==> src/rtl/plru_pkg.sv <==
`default_nettype none
// ============================================================================
// plru_pkg : shared types and node-index helpers for the tree pseudo-LRU unit
// Revision : 1.0
// ============================================================================
package plru_pkg;

    typedef enum logic [0:0] {
        IDLE  = 1'b0,
        FLUSH = 1'b1
    } plru_state_e;

    function automatic int node_parent(input int node);
        return (node - 1) / 2;
    endfunction

    function automatic int node_left(input int node);
        return 2 * node + 1;
    endfunction

    function automatic int leaf_to_way(input int leaf, input int ways);
        return leaf - (ways - 1);
    endfunction

endpackage
`default_nettype wire

==> src/rtl/plru_tree_logic.sv <==
`default_nettype none
// ============================================================================
// plru_tree_logic : combinational touch update and victim walk for one set
// Revision : 1.0
// ============================================================================
module plru_tree_logic
    import plru_pkg::*;
#(
    parameter int WAYS  = 8,
    parameter int WAY_W = $clog2(WAYS)
) (
    input  logic [WAYS-2:0]  touch_bits,
    input  logic [WAY_W-1:0] touch_way,
    output logic [WAYS-2:0]  touched_bits,
    input  logic [WAYS-2:0]  lookup_bits,
    input  logic [WAYS-1:0]  valid_mask,
    output logic [WAY_W-1:0] victim_way
);

    logic [WAY_W-1:0] w_tree_way;
    logic [WAY_W-1:0] w_inv_way;

    // A node at depth d covers 2**(WAY_W-d) ways; the touched way is on its
    // path when the way's upper bits equal the node's position in the level.
    for (genvar d = 0; d < WAY_W; d++) begin : g_level
        for (genvar p = 0; p < (1 << d); p++) begin : g_node
            localparam int NODE = (1 << d) - 1 + p;
            localparam int SPAN = WAY_W - d;
            assign touched_bits[NODE] = ((touch_way >> SPAN) == WAY_W'(p)) ?
                                        ~touch_way[SPAN-1] : touch_bits[NODE];
        end
    end

    always_comb begin : p_walk
        int              w_node;
        logic [WAYS-2:0] w_sh;
        w_node = 0;
        w_sh   = '0;
        for (int d = 0; d < WAY_W; d++) begin
            w_sh   = lookup_bits >> w_node;
            w_node = node_left(w_node) + int'(w_sh[0]);
        end
        w_tree_way = WAY_W'(leaf_to_way(w_node, WAYS));
    end

    always_comb begin : p_invalid
        logic [WAYS-1:0] w_m;
        w_inv_way = '0;
        w_m       = '0;
        for (int i = WAYS - 1; i >= 0; i--) begin
            w_m = valid_mask >> i;
            if (!w_m[0]) begin
                w_inv_way = WAY_W'(i);
            end
        end
    end

    assign victim_way = (&valid_mask) ? w_tree_way : w_inv_way;

endmodule
`default_nettype wire

==> src/rtl/plru_tree_nway.sv <==
`default_nettype none
// ============================================================================
// plru_tree_nway : per-set tree pseudo-LRU with invalid-first victims,
//                  touch/lookup forwarding and a sequential flush sweep
// Revision : 1.0
// ============================================================================
module plru_tree_nway
    import plru_pkg::*;
#(
    parameter int WAYS  = 8,
    parameter int SETS  = 8,
    parameter int WAY_W = $clog2(WAYS),
    parameter int IDX_W = $clog2(SETS)
) (
    input  logic             clk,
    input  logic             rst_n,
    input  logic             touch_valid,
    input  logic [IDX_W-1:0] touch_index,
    input  logic [WAY_W-1:0] touch_way,
    input  logic             victim_req,
    input  logic [IDX_W-1:0] victim_index,
    input  logic [WAYS-1:0]  valid_mask,
    input  logic             flush_req,
    output logic             ready,
    output logic             victim_valid,
    output logic [WAY_W-1:0] victim_way
);

    logic [WAYS-2:0]  r_tree [SETS];
    plru_state_e      r_state;
    logic [IDX_W-1:0] r_cnt;
    logic             r_ready;
    logic             r_victim_valid;
    logic [WAY_W-1:0] r_victim_way;

    logic             w_idle;
    logic             w_touch_acc;
    logic             w_victim_acc;
    logic [WAYS-2:0]  w_touched;
    logic [WAYS-2:0]  w_lookup;
    logic [WAY_W-1:0] w_victim_sel;

    assign w_idle       = (r_state == IDLE);
    // A flush in the same cycle drops the touch but still answers the lookup.
    assign w_touch_acc  = w_idle & touch_valid & ~flush_req;
    assign w_victim_acc = w_idle & victim_req;
    assign w_lookup     = (w_touch_acc && (touch_index == victim_index)) ?
                          w_touched : r_tree[victim_index];

    plru_tree_logic #(
        .WAYS  (WAYS),
        .WAY_W (WAY_W)
    ) u_logic (
        .touch_bits   (r_tree[touch_index]),
        .touch_way    (touch_way),
        .touched_bits (w_touched),
        .lookup_bits  (w_lookup),
        .valid_mask   (valid_mask),
        .victim_way   (w_victim_sel)
    );

    for (genvar s = 0; s < SETS; s++) begin : g_set
        always_ff @(posedge clk or negedge rst_n) begin
            if (!rst_n) begin
                r_tree[s] <= '0;
            end else if (r_state == FLUSH) begin
                if (r_cnt == IDX_W'(s)) begin
                    r_tree[s] <= '0;
                end
            end else if (w_touch_acc && (touch_index == IDX_W'(s))) begin
                r_tree[s] <= w_touched;
            end
        end
    end

    always_ff @(posedge clk or negedge rst_n) begin
        if (!rst_n) begin
            r_state <= IDLE;
            r_cnt   <= '0;
            r_ready <= 1'b1;
        end else begin
            case (r_state)
                IDLE: begin
                    if (flush_req) begin
                        r_state <= FLUSH;
                        r_cnt   <= '0;
                        r_ready <= 1'b0;
                    end
                end
                FLUSH: begin
                    r_cnt <= r_cnt + 1'b1;
                    if (r_cnt == IDX_W'(SETS - 1)) begin
                        r_state <= IDLE;
                        r_ready <= 1'b1;
                    end
                end
                default: begin
                    r_state <= IDLE;
                    r_ready <= 1'b1;
                end
            endcase
        end
    end

    always_ff @(posedge clk or negedge rst_n) begin
        if (!rst_n) begin
            r_victim_valid <= 1'b0;
            r_victim_way   <= '0;
        end else begin
            r_victim_valid <= w_victim_acc;
            if (w_victim_acc) begin
                r_victim_way <= w_victim_sel;
            end
        end
    end

    assign ready        = r_ready;
    assign victim_valid = r_victim_valid;
    assign victim_way   = r_victim_way;

endmodule
`default_nettype wire

==> config.mk <==
export PLATFORM = asap7
export DESIGN_NAME = plru_tree_nway
export DESIGN_NICKNAME = d
export VERILOG_FILES = /design/src/rtl/plru_pkg.sv /design/src/rtl/plru_tree_logic.sv /design/src/rtl/plru_tree_nway.sv
export SDC_FILE = /design/constraint.sdc
export NUM_CORES = 1
export LEC_CHECK = 0
export ABC_AREA = 1
export BUFFER_PORTS_ARGS = -buffer_cell BUFx2_ASAP7_75t_R
export CAP_MARGIN = 20
export CORE_ASPECT_RATIO = 1.5
export CORE_MARGIN = 3
export CORE_UTILIZATION = 35
export CORNER = TC
export DETAILED_ROUTE_END_ITERATION = 12
export HOLD_SLACK_MARGIN = 5.0
export MAX_ROUTING_LAYER = M5
export PLACE_DENSITY_LB_ADDON = 0.1
export RECOVER_POWER = 50
export SYNTH_ARGS = -nofsm -noshare
export SYNTH_HDL_FRONTEND = slang
export SYNTH_SLANG_ARGS = --single-unit
==> constraint.sdc <==
# times in ps, capacitances in fF
create_clock -name clk -period 335 [get_ports clk]
set_input_delay 67 -clock clk [delete_from_list [all_inputs] [get_ports clk]]
set_output_delay 67 -clock clk [all_outputs]
set_load 2 [all_outputs]
# --- Word-level counts from Yosys, hierarchy flattened ---
# Cells that the tools add are included.
word_totals:
  reg_bits: 65
  latch_bits: 0
  ram_bits: 0
  rom_bits: 0
  input_bits: 22
  out_inout_bits: 5
  wordCells: 146
  memories: 0
classes:
  add_sub_neg: 7
  mul: 0
  div_mod_pow: 0
  order_cmp: 2
  eq_ne: 27
  shifts: 2
  mux: 54
  n_bitwise: 10
  n_reduce_logical: 31
ops:
  columns: ["cell", "count"]
  rows:
  - ["7-bit two-way mux", 29]
  - ["7-bit by 32-bit right shift with 1-bit output", 2]
  - ["7-bit binary-select mux with 3-bit select", 2]
  - ["32-bit by 2-bit adder with 32-bit output", 1]
  - ["32-bit by 2-bit adder with 32-bit output, second input constant", 1]
  - ["3-bit two-way mux", 10]
  - ["3-bit equality test, second input constant", 8]
  - ["2-bit AND reduction", 9]
  - ["2-bit by 1-bit != test with 1-bit output, second input constant", 8]
  - ["2-bit nonzero test", 8]
  - ["3-bit by 2-bit equality test with 1-bit output, second input constant", 4]
  - ["3-bit zero test", 4]
  - ["1-bit two-way mux", 10]
  - ["1-bit logical AND", 9]
  - ["4-bit >= comparator, second input constant", 2]
  - ["3-bit NOT with 4-bit output", 2]
  - ["8-bit AND reduction", 1]
  - ["3-bit by 1-bit equality test with 1-bit output, second input constant", 2]
  - ["3-bit one-hot mux with 2 select lines", 1]
  - ["1-bit NOT", 5]
  - ["2-bit equality test, second input constant", 2]
  - ["1-bit one-hot mux with 2 select lines", 2]
  - ["3-bit by 1-bit adder with 3-bit output, second input constant", 1]
  - ["3-bit by 2-bit adder with 3-bit output", 1]
  - ["other kinds (7)", 9]

# --- Logic depth before layout (Yosys ltp) ---
# Gate-level depths: netlist (run 1).
logic_depth:
  word_depth: 13
  depth_mapped: 14
  ltp_nobuf: 13

# --- By module ---
# Synthesis (run 1) repeated with hierarchy kept, for this count alone.
hier_totals:
  hier_cells: 554
  area_unflattened_um2: 70.101
by_module_without_submodules:
  columns: ["mod", "instances", "cells_per_inst", "area_per_inst_um2", "seq_area_each_um2"]
  rows:
  - ["plru_tree_nway", 1, 504, 65.581, 24.640]
  - ["plru_tree_logic", 1, 50, 4.520, 0.000]

# --- Least setup slack after synthesis (run 1) ---
# OpenSTA, ideal clock, no wires.
synth_path:
  path_type: "input to register"
  startpoint: "in victim_index[1]"
  endpoint: "reg r_victim_way[0], in the netlist victim_way[0]"
  setup_ps: 23.6
  arrival_time_ps: 279.7
  t_required_ps: 311.4
  setup_slack_ps: 31.7
  stages: 11
  n_path_buf: 2
  path_cell_list: "BUFx2 -> XOR2x1 -> OR4x1 -> BUFx6f -> OAI21x1 -> OAI21x1 -> INVx2 -> NAND2x1 -> NAND2x1 -> NAND2x1 -> AOI21x1"
synth_via:
  elab_chain_cells: 12
  word_cells_on_any_way: 15
  classes_between: "add/sub (5); eq/ne (1); shift (2); mux (5); bitwise (1); reduce/logical (1)"
synth_rtl:
  columns: ["element", "line_no", "text"]
  rows:
  - ["from (decl)", "plru_tree_nway.sv:21", "input logic [IDX_W-1:0] victim_index,"]
  - ["3-bit NOT with 4-bit output (implied by the code)", "plru_tree_nway.sv:48", "w_touched : r_tree[victim_index];"]
  - ["7-bit binary-select mux with 3-bit select", "plru_tree_nway.sv:48", null]
  - ["7-bit two-way mux (implied by the code) (2 in a row)", "plru_tree_nway.sv:48", null]
  - ["7-bit two-way mux (*)", "plru_tree_nway.sv:47", "assign w_lookup = (w_touch_acc && (touch_index == victim_index)) ?"]
  - ["1-bit by 1-bit adder with 2-bit output", "plru_tree_logic.sv:41", "w_node = node_left(w_node) + int'(w_sh[0]);"]
  - ["32-bit by 2-bit adder with 32-bit output / 7-bit by 32-bit right shift with 1-bit output (equally long branches)", "plru_pkg.sv:18, plru_tree_logic.sv:40", null]
  - ["32-bit by 2-bit adder with 32-bit output", "plru_tree_logic.sv:41", null]
  - ["7-bit by 32-bit right shift with 1-bit output (*)", "plru_tree_logic.sv:40", "w_sh = lookup_bits >> w_node;"]
  - ["3-bit by 2-bit adder with 3-bit output (*)", "plru_tree_logic.sv:41", null]
  - ["3-bit by 1-bit subtractor with 3-bit output (*)", "plru_pkg.sv:22", "return leaf - (ways - 1);"]
  - ["3-bit two-way mux (*)", "plru_tree_logic.sv:58", "assign victim_way = (&valid_mask) ? w_tree_way : w_inv_way;"]
  - ["to (signal assigned)", "plru_tree_nway.sv:112", "r_victim_way <= w_victim_sel;"]
  - ["to (decl)", "plru_tree_nway.sv:34", "logic [WAY_W-1:0] r_victim_way;"]
# Mark *: on every way between the ends. The rest lies on a longest branch, timed or not. The select of a mux whose other input is x is not followed.
# A chain may end at the register's enable or synchronous reset.

# --- Worst setup path after layout (run 1) ---
layout_path:
  startpoint: "reg r_state"
  endpoint: "reg r_victim_way[1], in the netlist victim_way[1]"
layout_via:
  elab_chain_cells: 12
  word_cells_on_any_way: 15
  classes_between: "add/sub (6); shift (2); mux (2); bitwise (4); reduce/logical (1)"
layout_rtl:
  columns: ["element", "line_no", "text"]
  rows:
  - ["from (decl)", "plru_tree_nway.sv:30", "plru_state_e r_state;"]
  - ["from (signal assigned)", "plru_tree_nway.sv:78", "r_state <= IDLE;"]
  - ["from (signal assigned)", "plru_tree_nway.sv:85", "r_state <= FLUSH;"]
  - ["from (signal assigned)", "plru_tree_nway.sv:93", "r_state <= IDLE;"]
  - ["1-bit NOT (*)", null, null]
  - ["1-bit AND (2 in a row)", "plru_tree_nway.sv:45", "assign w_touch_acc = w_idle & touch_valid & ~flush_req;"]
  - ["1-bit logical AND", "plru_tree_nway.sv:47", null]
  - ["7-bit two-way mux", "plru_tree_nway.sv:47", null]
  - ["1-bit by 1-bit adder with 2-bit output", "plru_tree_logic.sv:41", null]
  - ["32-bit by 2-bit adder with 32-bit output / 7-bit by 32-bit right shift with 1-bit output (equally long branches)", "plru_pkg.sv:18, plru_tree_logic.sv:40", null]
  - ["32-bit by 2-bit adder with 32-bit output", "plru_tree_logic.sv:41", null]
  - ["7-bit by 32-bit right shift with 1-bit output / 3-bit by 2-bit adder with 3-bit output (equally long branches)", "plru_tree_logic.sv:40, plru_pkg.sv:18", null]
  - ["3-bit by 2-bit adder with 3-bit output", "plru_tree_logic.sv:41", null]
  - ["3-bit by 1-bit subtractor with 3-bit output", "plru_pkg.sv:22", null]
  - ["3-bit two-way mux", "plru_tree_logic.sv:58", null]
# Mark *: on every way between the ends. The rest lies on a longest branch, timed or not.

==> results of run 1 <==
[area by class of cell]
| class | instances | area [um^2] | area share |
|---|---|---|---|
| Tap cell | 124 | 3.62 | 0.0458 |
| Clock inverter | 3 | 0.233 | 0.00296 |
| Timing Repair Buffer | 60 | 5.12 | 0.0649 |
| Multi-Input combinational cell | 364 | 36.8 | 0.467 |
| Clock buffer | 13 | 1.68 | 0.0213 |
| Tie cell | 65 | 2.84 | 0.0361 |
| Sequential cell | 65 | 24.6 | 0.312 |
| Inverter | 86 | 3.89 | 0.0494 |
[metal layers]
layer,vias up,global-route usage,part of all wire
M7,-,-,0
M6,0,-,0
M5,0,0.0123,0.021
M4,22,0.0121,0.056
M3,165,0.121,0.54
M2,2830,0.108,0.38
M1,1909,-,-
[metrics by stage]
| stage | hold slack [ps] | utilization |
|---|---|---|
| floorplan | 40.3 | - |
| global route | 17.1 | 0.415 |
| finish | 17.7 | 0.415 |
| detailed placement | 55.6 | 0.406 |
| CTS | 19.3 | 0.416 |
| global placement | 55.2 | 0.406 |
[synthesized netlist by cell type, types with 2 or more instances]
master	number	share of area
AND2x2	17	0.022
AND3x1	4	0.0051
AO21x1	64	0.082
AO32x1	4	0.0068
AOI21x1	41	0.070
AOI221x1	2	0.0060
AOI22x1	9	0.019
BUFx2	16	0.017
BUFx3	9	0.012
BUFx6f	4	0.0085
DFFASRHQNx1	65	0.36
INVx1	79	0.051
INVx2	5	0.0043
INVx3	2	0.0021
NAND2x1	44	0.056
NAND2x2	2	0.0043
NAND3x1	4	0.0094
NOR2x1	77	0.099
NOR2x2	3	0.0064
NOR3x1	4	0.0094
OA211x2	2	0.0034
OA21x2	29	0.043
OAI21x1	34	0.058
OAI22x1	2	0.0043
OR2x2	4	0.0051
OR3x1	11	0.014
XOR2x2	2	0.0047
[final timing paths]
path,slack (ps),cells past startpoint,end,start
min reg2reg,55,1,r_tree[21],r_tree[21]
min in group clk,29,3,victim_way[0],valid_mask[0]
min,18,1,r_tree[34],rst_n
max in group asynchronous,196,2,r_tree[1],rst_n
max,19,10,victim_way[1],r_state
max reg2reg,19,10,victim_way[1],r_state
[worst reg2reg max path: cells and delay by family, from the launching register on]
family,cells,stage delay [ps]
flops,1,67
compound gates,2,40
buf+inv,2,42
simple gates,6,149
[cells by family (layout without fill, tap and decap cells)]
family          count (synthesis)  after routing
buf+inv                       116            162
compound gates                188            188
flops                          65             65
other cells                     1             65
xor+xnor                        3              3
simple gates                  173            173
[registers in the layout (all words and copies together), names as in the netlist]
| register | cells |
|---|---|
| r_cnt | 3 |
| r_state | 1 |
| r_tree | 56 |
| ready | 1 |
| victim_valid | 1 |
| victim_way | 3 |
[where the power goes]
group          internal, mW  leakage [nW]  switching [mW]  total, mW
sequential            0.347          9.94          0.0689      0.416
combinational         0.227          42.1           0.360      0.588
clock                0.0966          2.42          0.0879      0.184
==> out/results.txt, run 1 <==
Number of instances in the placed design: 764
CTS tree: done
Setup crit start kind: register
Inserted Clock Buffers: 9
Clock latency of the later-clocked register in the worst-skew pair: 64 ps
Area post-placement: 77.1 um^2
Routability cong.: 0.624
Count of pins over their slew limit: 0
Power density normalized to cell area: 15100 nW/um^2
Final period util: 0.945
Setup violations, final: 0
Average wire length per cell after detail routing: 2.23 um
Number of global-route vias before repair: 4681
Number of nets still failing antenna checks after routing: 0
Setup fix buffers added after clock tree synthesis: 0
Arrival time worst endpoint: 361 ps
Total wire length after detailed routing: 1740 um
Synthesized-area fraction occupied by ao, oa, aoi and oai cells: 0.296
Residual overflow from global routing: 0
Post-CTS clock slew at the launch and capture registers of the worst setup and hold paths: 24 ps
Classification of the worst-slack hold path: in2async
# nets final: 673
Top FF cell, synth: DFFASRHQNx1
Die extent in x: 17.4 um
Pin count of the biggest net entering global routing: 29
Port Buffers: 26
Global-route wire length before repair: 2650 um
Largest family of logic cells by synthesized area: compound AO/OA/AOI/OAI gates
Maximum operating frequency: 3160 MHz
Sum of negative setup slack: 0 ps
Vias per Instance: 6.32
Site Rows: 62
Tmin final: 316 ps
Amount of wire on M4 after detailed routing: 97 um
Synth unique cells: 34
Cell family with the largest share of critical-path delay: simple AND/OR/NAND/NOR gates
Fraction of layout cells with a size suffix above 1: 0.218
Count of TritonRoute iterations in the first routing pass: 4
CP Cell Sequence: INVx2 > NOR2x2 > NAND2x2 > INVx1 > AND3x4 > AND2x2 > AOI21x1 > NOR2x1 > OR3x1 > AOI21x1
Cell area after synthesis: 68.2 um^2
CTS sink cnt: 65
WS Path Type: reg2reg
Unrepaired setup endpoints after global routing: no
Number of standard cells in the final layout excluding fillers: 780
Maximum ir drop on the vdd rail: 3130 uV
Transition time at the pin with the least slew margin: 145 ps
Final design instance area without fill: 78.9 um^2
Maximum fanout along the worst path: 5
Final hold violation count: 0
Async S/R FF share, synth: 1.00
Adder-cell area share of the yosys netlist: 0
Relative slew margins: 0.546
GRT Util Overall: 0.0691
Slowest cell on the critical path: DFFASRHQNx1
Longest individual stage delay on the worst path: 67 ps
Status: finished, final reports clean
Setup Slack @ Placement: 4.18 ps
Initial DRC Count: 70
Total number of yosys warnings: 1
Number of diodes: 0
M2 wire length: 658 um
Mean Syn Cell Area: 0.125 um^2
Post-synthesis sequential area ratio: 0.361
Die Footprint: 402 um^2
Filler cell count in the final layout: 1043
Routed wire length on M3: 946 um
Buffer and inverter count on the worst path: 2
Syn Inst Count: 546
Max Root-Sink Buffers: 2
Commonest non-fill, non-tap cell in the layout: INVx1
Layout overhead on the synthesized area: 15.6%
Via count: 4926
Worst Skew: 4.88 ps
Post-route setup slack: 18.5 ps
Simple logic cell fraction of the synthesized area: 0.237
DP HPWL: 1380 um
Commonest non-fill, non-tap cells in the layout: 79 x INVx1, 77 x NOR2x1, 65 x DFFASRHQNx1, 65 x TIEHIx1, 64 x AO21x1
Core area: 190 um^2
Standby leakage power: 54.5 nW
Worst endpoint required time: 379 ps
Effective utilization at floorplan: 0.359
Vertical die dimension: 23.1 um
Synthesized-area fraction occupied by xor and xnor cells: 0.00727
Hold-fix buffers, CTS: 0
Post-detailed-route DRC marker count: 0
Nature of the critical path endpoint: register
Flip-flop and latch count after synthesis: 65
Root buf cell: BUFx4
Most frequent cell on the critical path: AOI21x1
Number of violations of the max-capacitance limit: 0
H-tree lvl count: 3
Ports: 27
Resized Gates After CTS: 0
Pwr Total: 1.19 mW
(Power assumes the default switching activity.)
==> inputs of run 2 (changes only) <==
--- a/config.mk
+++ b/config.mk
@@ -6,13 +6,13 @@
 export NUM_CORES = 1
 export LEC_CHECK = 0
 export ABC_AREA = 1
-export BUFFER_PORTS_ARGS = -buffer_cell BUFx2_ASAP7_75t_R
 export CAP_MARGIN = 20
 export CORE_ASPECT_RATIO = 1.5
 export CORE_MARGIN = 3
 export CORE_UTILIZATION = 35
 export CORNER = TC
 export DETAILED_ROUTE_END_ITERATION = 12
+export DONT_BUFFER_PORTS = 1
 export HOLD_SLACK_MARGIN = 5.0
 export MAX_ROUTING_LAYER = M5
 export PLACE_DENSITY_LB_ADDON = 0.1
==> run 2 against run 1 <==
  * The run now ends with max-slew violations unresolved
  * Via count decreased by 1.7%
  * Combinational power decreased by 7.8%
  * Critical path type unchanged
  * Sequential power about the same
  * Clock-buffer cell count increased by 1
  * Power decreased by 4.9%
  * Clock power decreased by 5%
  * Core utilization decreased by 2.4 points
  * Cell count decreased by 6.7%
  * Non-clock buffer count decreased by 51
  * Largest power group unchanged
==> out/results.txt, run 2 (same netlist as run 1, synthesis figures left out) <==
Status: finished with violations
Failing checks: max-slew violations
Tmin final: 319 ps (+2.71 ps)
Register bank with the most flops: r_tree
Sum of negative setup slack: 0 ps (unchanged)
Effective utilization at floorplan: 0.359 (unchanged)
End point of the most critical hold path: r_tree[7]
Port Buffers: 0 (-100%)
Launching element of the worst setup path: r_state
Initial DRC Count: 48 (-31%)
Hold Startpoint: touch_way[2]
Commonest non-fill, non-tap cell in the layout: INVx1
Setup violations, final: 0 (unchanged)
Most frequent cell on the critical path: AOI21x1
Worst endpoint required time: 381 ps (+2 ps)
Pin count of the biggest net entering global routing: 66 (+130%)
Post-detailed-route DRC marker count: 0 (unchanged)
Transition time at the pin with the least slew margin: 329 ps (+184 ps)
Number of violations of the max-capacitance limit: 0 (unchanged)
Worst hold path depth: 2
Count of pins over their slew limit: 26 (+26)
Standby leakage power: 48.6 nW (-11%)
Destination of the worst register-to-register timing path: victim_way[1]
Nature of the critical path endpoint: register
Average wire length per cell after detail routing: 2.40 um (+7.4%)
Vertical die dimension: 23.1 um (unchanged)
Commonest non-fill, non-tap cells in the layout: 79 x INVx1, 77 x NOR2x1, 65 x DFFASRHQNx1, 65 x TIEHIx1, 64 x AO21x1
Number of diodes: 0 (unchanged)
Routed wire length on M3: 935 um (-1.2%)
Die Footprint: 402 um^2 (unchanged)
Core area: 190 um^2 (unchanged)
Pwr Total: 1.13 mW (-4.9%)
Number of instances in the placed design: 711 (-6.9%)
Final period util: 0.953 (+0.00809)
Power density normalized to cell area: 15200 nW/um^2 (+0.86%)
Number of nets still failing antenna checks after routing: 0 (unchanged)
Launch instance of the worst register-to-register path: r_state
Maximum fanout along the worst path: 5 (unchanged)
DP HPWL: 1260 um (-8.5%)
Via count: 4843 (-1.7%)
Ports: 27 (unchanged)
Amount of wire on M4 after detailed routing: 141 um (+45%)
Residual overflow from global routing: 0 (unchanged)
Inserted Clock Buffers: 9 (unchanged)
WS Path Type: reg2reg
Slowest cell on the critical path: DFFASRHQNx1
Root buf cell: BUFx4
Number of standard cells in the final layout excluding fillers: 728 (-6.7%)
H-tree lvl count: 3 (unchanged)
CP Cell Sequence: INVx2 > NOR2x2 > NAND2x2 > INVx1 > AND3x4 > AND2x2 > AOI21x1 > NOR2x1 > OR3x1 > AOI21x1
Classification of the worst-slack hold path: in2reg
Unrepaired setup endpoints after global routing: no
Vias per Instance: 6.65 (+5.3%)
Number of global-route vias before repair: 4308 (-8.0%)
Post-route setup slack: 15.8 ps (-2.71 ps)
Longest individual stage delay on the worst path: 67 ps (about the same)
Max reg flops: 56 (unchanged)
Max Root-Sink Buffers: 2 (unchanged)
Clock latency of the later-clocked register in the worst-skew pair: 65 ps (about the same)
Arrival time worst endpoint: 366 ps (+5 ps)
CTS sink cnt: 65 (unchanged)
Count of TritonRoute iterations in the first routing pass: 2 (-2)
M2 wire length: 641 um (-2.6%)
Total wire length after detailed routing: 1740 um (+0.23%)
Global-route wire length before repair: 2570 um (-3.1%)
Post-CTS clock slew at the launch and capture registers of the worst setup and hold paths: 21 ps (-3 ps)
Site Rows: 62 (unchanged)
Maximum ir drop on the vdd rail: 3260 uV (+4.3%)
Layout overhead on the synthesized area: 8.95%
Maximum operating frequency: 3130 MHz (-0.85%)
Worst Skew: 4.79 ps (-0.0849 ps)
Setup crit start kind: register
Final hold violation count: 0 (unchanged)
# nets final: 622 (-7.6%)
Setup slack of the most critical reg-to-reg path: 16 ps (-3 ps)
Relative slew margins: -0.0292 (-0.575)
GRT Util Overall: 0.0684 (-0.000648)
Setup Slack @ Placement: 2.78 ps (-1.40 ps)
Routability cong.: 0.606 (-2.9%)
Cell count of the worst reg-to-reg path: 10 (unchanged)
Uppermost signal routing layer after detailed routing: M5
Die extent in x: 17.4 um (unchanged)
Fraction of layout cells with a size suffix above 1: 0.151 (-0.0673)
CTS tree: done
-- run 2: changes by cell type in the layout (fill, tap and decap cells not counted), sizes merged --
cell and delta:
INV -2, BUF -50
-- run 2: layout make-up --
cell class	instances	area [um^2]
clock buffer	14	1.65
clock inverter	1	0.0875
fill	967	116
tie	65	2.84
multi-input combinational	364	36.8
sequential	65	24.6
inverter	86	3.89
timing repair buffer	9	0.758
tap	124	3.62
-- run 2: power by group --
group | leakage (nW) | internal (mW) | switching, mW
Combinational | 36.5 | 0.201 | 0.341
Sequential | 9.94 | 0.348 | 0.0664
Clock | 2.17 | 0.0901 | 0.0837
Total | 48.6 | 0.639 | 0.491
-- run 2: worst max-delay path: cells and delay by family, from the launching register on --
family                 cells  cell delay (ps)
DFF                        1               67
AOI/OAI and AO/OA          2               39
buffers and inverters      2               42
and+or+nand+nor            6              151
-- run 2: what timing repair did --
item	in CTS	in global routing
hold endpoints to repair	66	0
hold buffers	2	0
setup buffers	0	0
-- run 2: through the flow --
step                hold slack (ps)  area, um^2  utilization
detailed placement             50.6        72.4        0.382
CTS                            7.92        74.4        0.392
floorplan                      40.3        71.0            -
finish                         8.74        74.3        0.392
global route                   5.18        74.3        0.392
global placement               50.2        72.4        0.382
-- run 2: worst max path at each step --
stage	depth (start not counted)	to	slack, ps
detailed placement	10	victim_way[1]	3
floorplan	11	victim_way[0]	32
CTS	10	victim_way[1]	18
global route	10	victim_way[1]	6
global placement	10	victim_way[1]	3
finish	10	victim_way[1]	16
-- run 2: layer usage --
layer / global-route usage / vias to the layer above
M4: 0.0199 / 24
M6: - / 0
M2: 0.106 / 2815
M1: - / 1807
M3: 0.116 / 197
M7: - / -
M5: 0.0113 / 0
==> inputs of run 3 (changes only) <==
==> constraint.sdc (replaced) <==
# times in ps, capacitances in fF
create_clock -name clk -period 390 [get_ports clk]
set_input_delay 78 -clock clk [delete_from_list [all_inputs] [get_ports clk]]
set_output_delay 78 -clock clk [all_outputs]
set_load 2 [all_outputs]
==> run 3 against run 2 <==
  * The flow now finishes without violations
  * Fmax decreased by 2.2%
  * Worst hold slack improved by 9.3 ps
  * Critical endpoint is now r_tree[0]
  * Largest power group unchanged
  * Sequential power decreased by 14%
  * Clock power decreased by 5%
  * Clock-buffer cell count unchanged
  * Die area unchanged
==> out/results.txt, run 3 (same netlist as run 1, synthesis figures left out) <==
Maximum operating frequency: 3070 MHz (-2.2%)
Total wire length after detailed routing: 1700 um (-2.4%)
Global-route wire length before repair: 2590 um (+0.51%)
Worst Skew: 4.54 ps (-0.256 ps)
CP Cell Sequence: BUFx2 > NOR2x1 > AND2x2 > INVx1 > OA21x2 > INVx1 > AND3x1 > AO21x1
Count of TritonRoute iterations in the first routing pass: 3 (+1)
Combinational group share of total power: 0.468 (-0.012)
Area post-placement: 72.1 um^2 (-0.48%)
Site Rows: 62 (unchanged)
Commonest non-fill, non-tap cells in the layout: 79 x INVx1, 77 x NOR2x1, 65 x DFFASRHQNx1, 65 x TIEHIx1, 64 x AO21x1
Longest individual stage delay on the worst path: 67 ps (about the same)
Cell internal pwr: 0.556 mW (-13%)
Relative slew margins: 0.0337 (+0.0629)
Max reg flops: 56 (unchanged)
Register bank with the most flops: r_tree
Pwr Total: 0.982 mW (-13%)
Standby leakage power: 48.3 nW (-0.52%)
Max Root-Sink Buffers: 2 (unchanged)
Tmin final: 326 ps (+7.09 ps)
Relative contribution of sequential cells to total power: 0.363 (-0.003)
Setup Slack @ Placement: 44.9 ps (+42.1 ps)
Initial DRC Count: 100 (+110%)
Routability cong.: 0.585 (-3.5%)
Number of diodes: 0 (unchanged)
Commonest non-fill, non-tap cell in the layout: INVx1
Number of violations of the max-capacitance limit: 0 (unchanged)
GRT Util Overall: 0.0683 (-0.000179)
CTS sink cnt: 65 (unchanged)
Transition time at the pin with the least slew margin: 309 ps (-20.1 ps)
Number of global-route vias before repair: 4403 (+2.2%)
Number of standard cells in the final layout excluding fillers: 724 (-0.55%)
Slowest cell on the critical path: DFFASRHQNx1
Clock latency of the later-clocked register in the worst-skew pair: 65 ps (about the same)
Number of nets still failing antenna checks after routing: 0 (unchanged)
Post-detailed-route DRC marker count: 0 (unchanged)
Final period util: 0.837 (-0.116)
Cell family with the largest share of critical-path delay: buffers and inverters
Root buf cell: BUFx4
Maximum fanout along the worst path: 11 (+6)
Switching component of the power: 0.425 mW (-13%)
Die Footprint: 402 um^2 (unchanged)
Unrepaired setup endpoints after global routing: no
Setup crit start kind: register
H-tree lvl count: 3 (unchanged)
Post-CTS clock slew at the launch and capture registers of the worst setup and hold paths: 23 ps (+3 ps)
Status: finished, final reports clean
Die extent in x: 17.4 um (unchanged)
Pin count of the biggest net entering global routing: 66 (unchanged)
Layout overhead on the synthesized area: 8.68%
Buffer and inverter count on the worst path: 3 (+1)
Setup violations, final: 0 (unchanged)
Number of instances in the placed design: 707 (-0.56%)
WS Path Type: reg2reg
Vertical die dimension: 23.1 um (unchanged)
Post-route setup slack: 63.7 ps (+47.9 ps)
Switching share of total power: 0.433 (-0.00108)
Count of pins over their slew limit: 0 (-100%)
Arrival time worst endpoint: 373 ps (+7 ps)
Worst hold slack across all endpoints: 18.1 ps (+9.31 ps)
Classification of the worst-slack hold path: in2reg
CTS tree: done
Via count: 4725 (-2.4%)
Effective utilization at floorplan: 0.359 (unchanged)
Maximum ir drop on the vdd rail: 2960 uV (-9.4%)
Final core utilization: 0.391 (-0.000998)
Port Buffers: 0 (unchanged)
Average wire length per cell after detail routing: 2.35 um (-1.9%)
Residual overflow from global routing: 0 (unchanged)
Part of the total power dissipated in the clock network: 0.170 (+0.016)
Ports: 27 (unchanged)
Final hold violation count: 0 (unchanged)
Most frequent cell on the critical path: INVx1
Final design instance area without fill: 74.1 um^2 (-0.25%)
Inserted Clock Buffers: 9 (unchanged)
Sum of negative setup slack: 0 ps (unchanged)
# nets final: 617 (-0.80%)
Core area: 190 um^2 (unchanged)
Power density normalized to cell area: 13200 nW/um^2 (-13%)
Nature of the critical path endpoint: register
DP HPWL: 1250 um (-1.3%)
Vias per Instance: 6.53 (-1.9%)
Fraction of layout cells with a size suffix above 1: 0.145 (-0.00566)
Worst endpoint required time: 436 ps (+55 ps)
-- run 3: layout make-up --
class	count	area, um^2
Inverter	86	3.89
Clock buffer	14	1.81
Sequential cell	65	24.6
Tap cell	124	3.62
Clock inverter	2	0.175
Fill cell	994	116
Tie cell	65	2.84
Multi-Input combinational cell	364	36.8
Timing Repair Buffer	4	0.321
-- run 3: timing repair --
item	CTS	global route
hold buffers	1	0
endpoints found under the hold margin	65	0
setup buffers	0	0
-- run 3: worst paths after layout --
kind / from / end / slack, ps / cells past startpoint
max in group asynchronous: rst_n / ready / 193 / 1
min: valid_mask[0] / victim_way[0] / 18 / 2
min in group asynchronous: rst_n / r_tree[33] / 74 / 1
max: r_state / r_tree[0] / 64 / 8
min reg2reg: victim_way[2] / victim_way[2] / 56 / 1
max reg2reg: r_state / r_tree[0] / 64 / 8
-- run 3: routing by layer --
layer	GRT usage	wire, um	up-vias
M1	-	-	1797
M5	0.0124	28	0
M4	0.0225	141	18
M3	0.113	902	196
M2	0.105	630	2714
M6	-	0	0
M7	-	0	-
-- run 3: power groups by stage --
stage	clock network (mW)	registers, mW	logic [mW]
CTS	0.168	0.357	0.463
global route	0.175	0.362	0.486
floorplan	0	0.352	0.424
finish	0.166	0.356	0.459
detailed placement	0	0.362	0.456
global placement	0	0.362	0.453
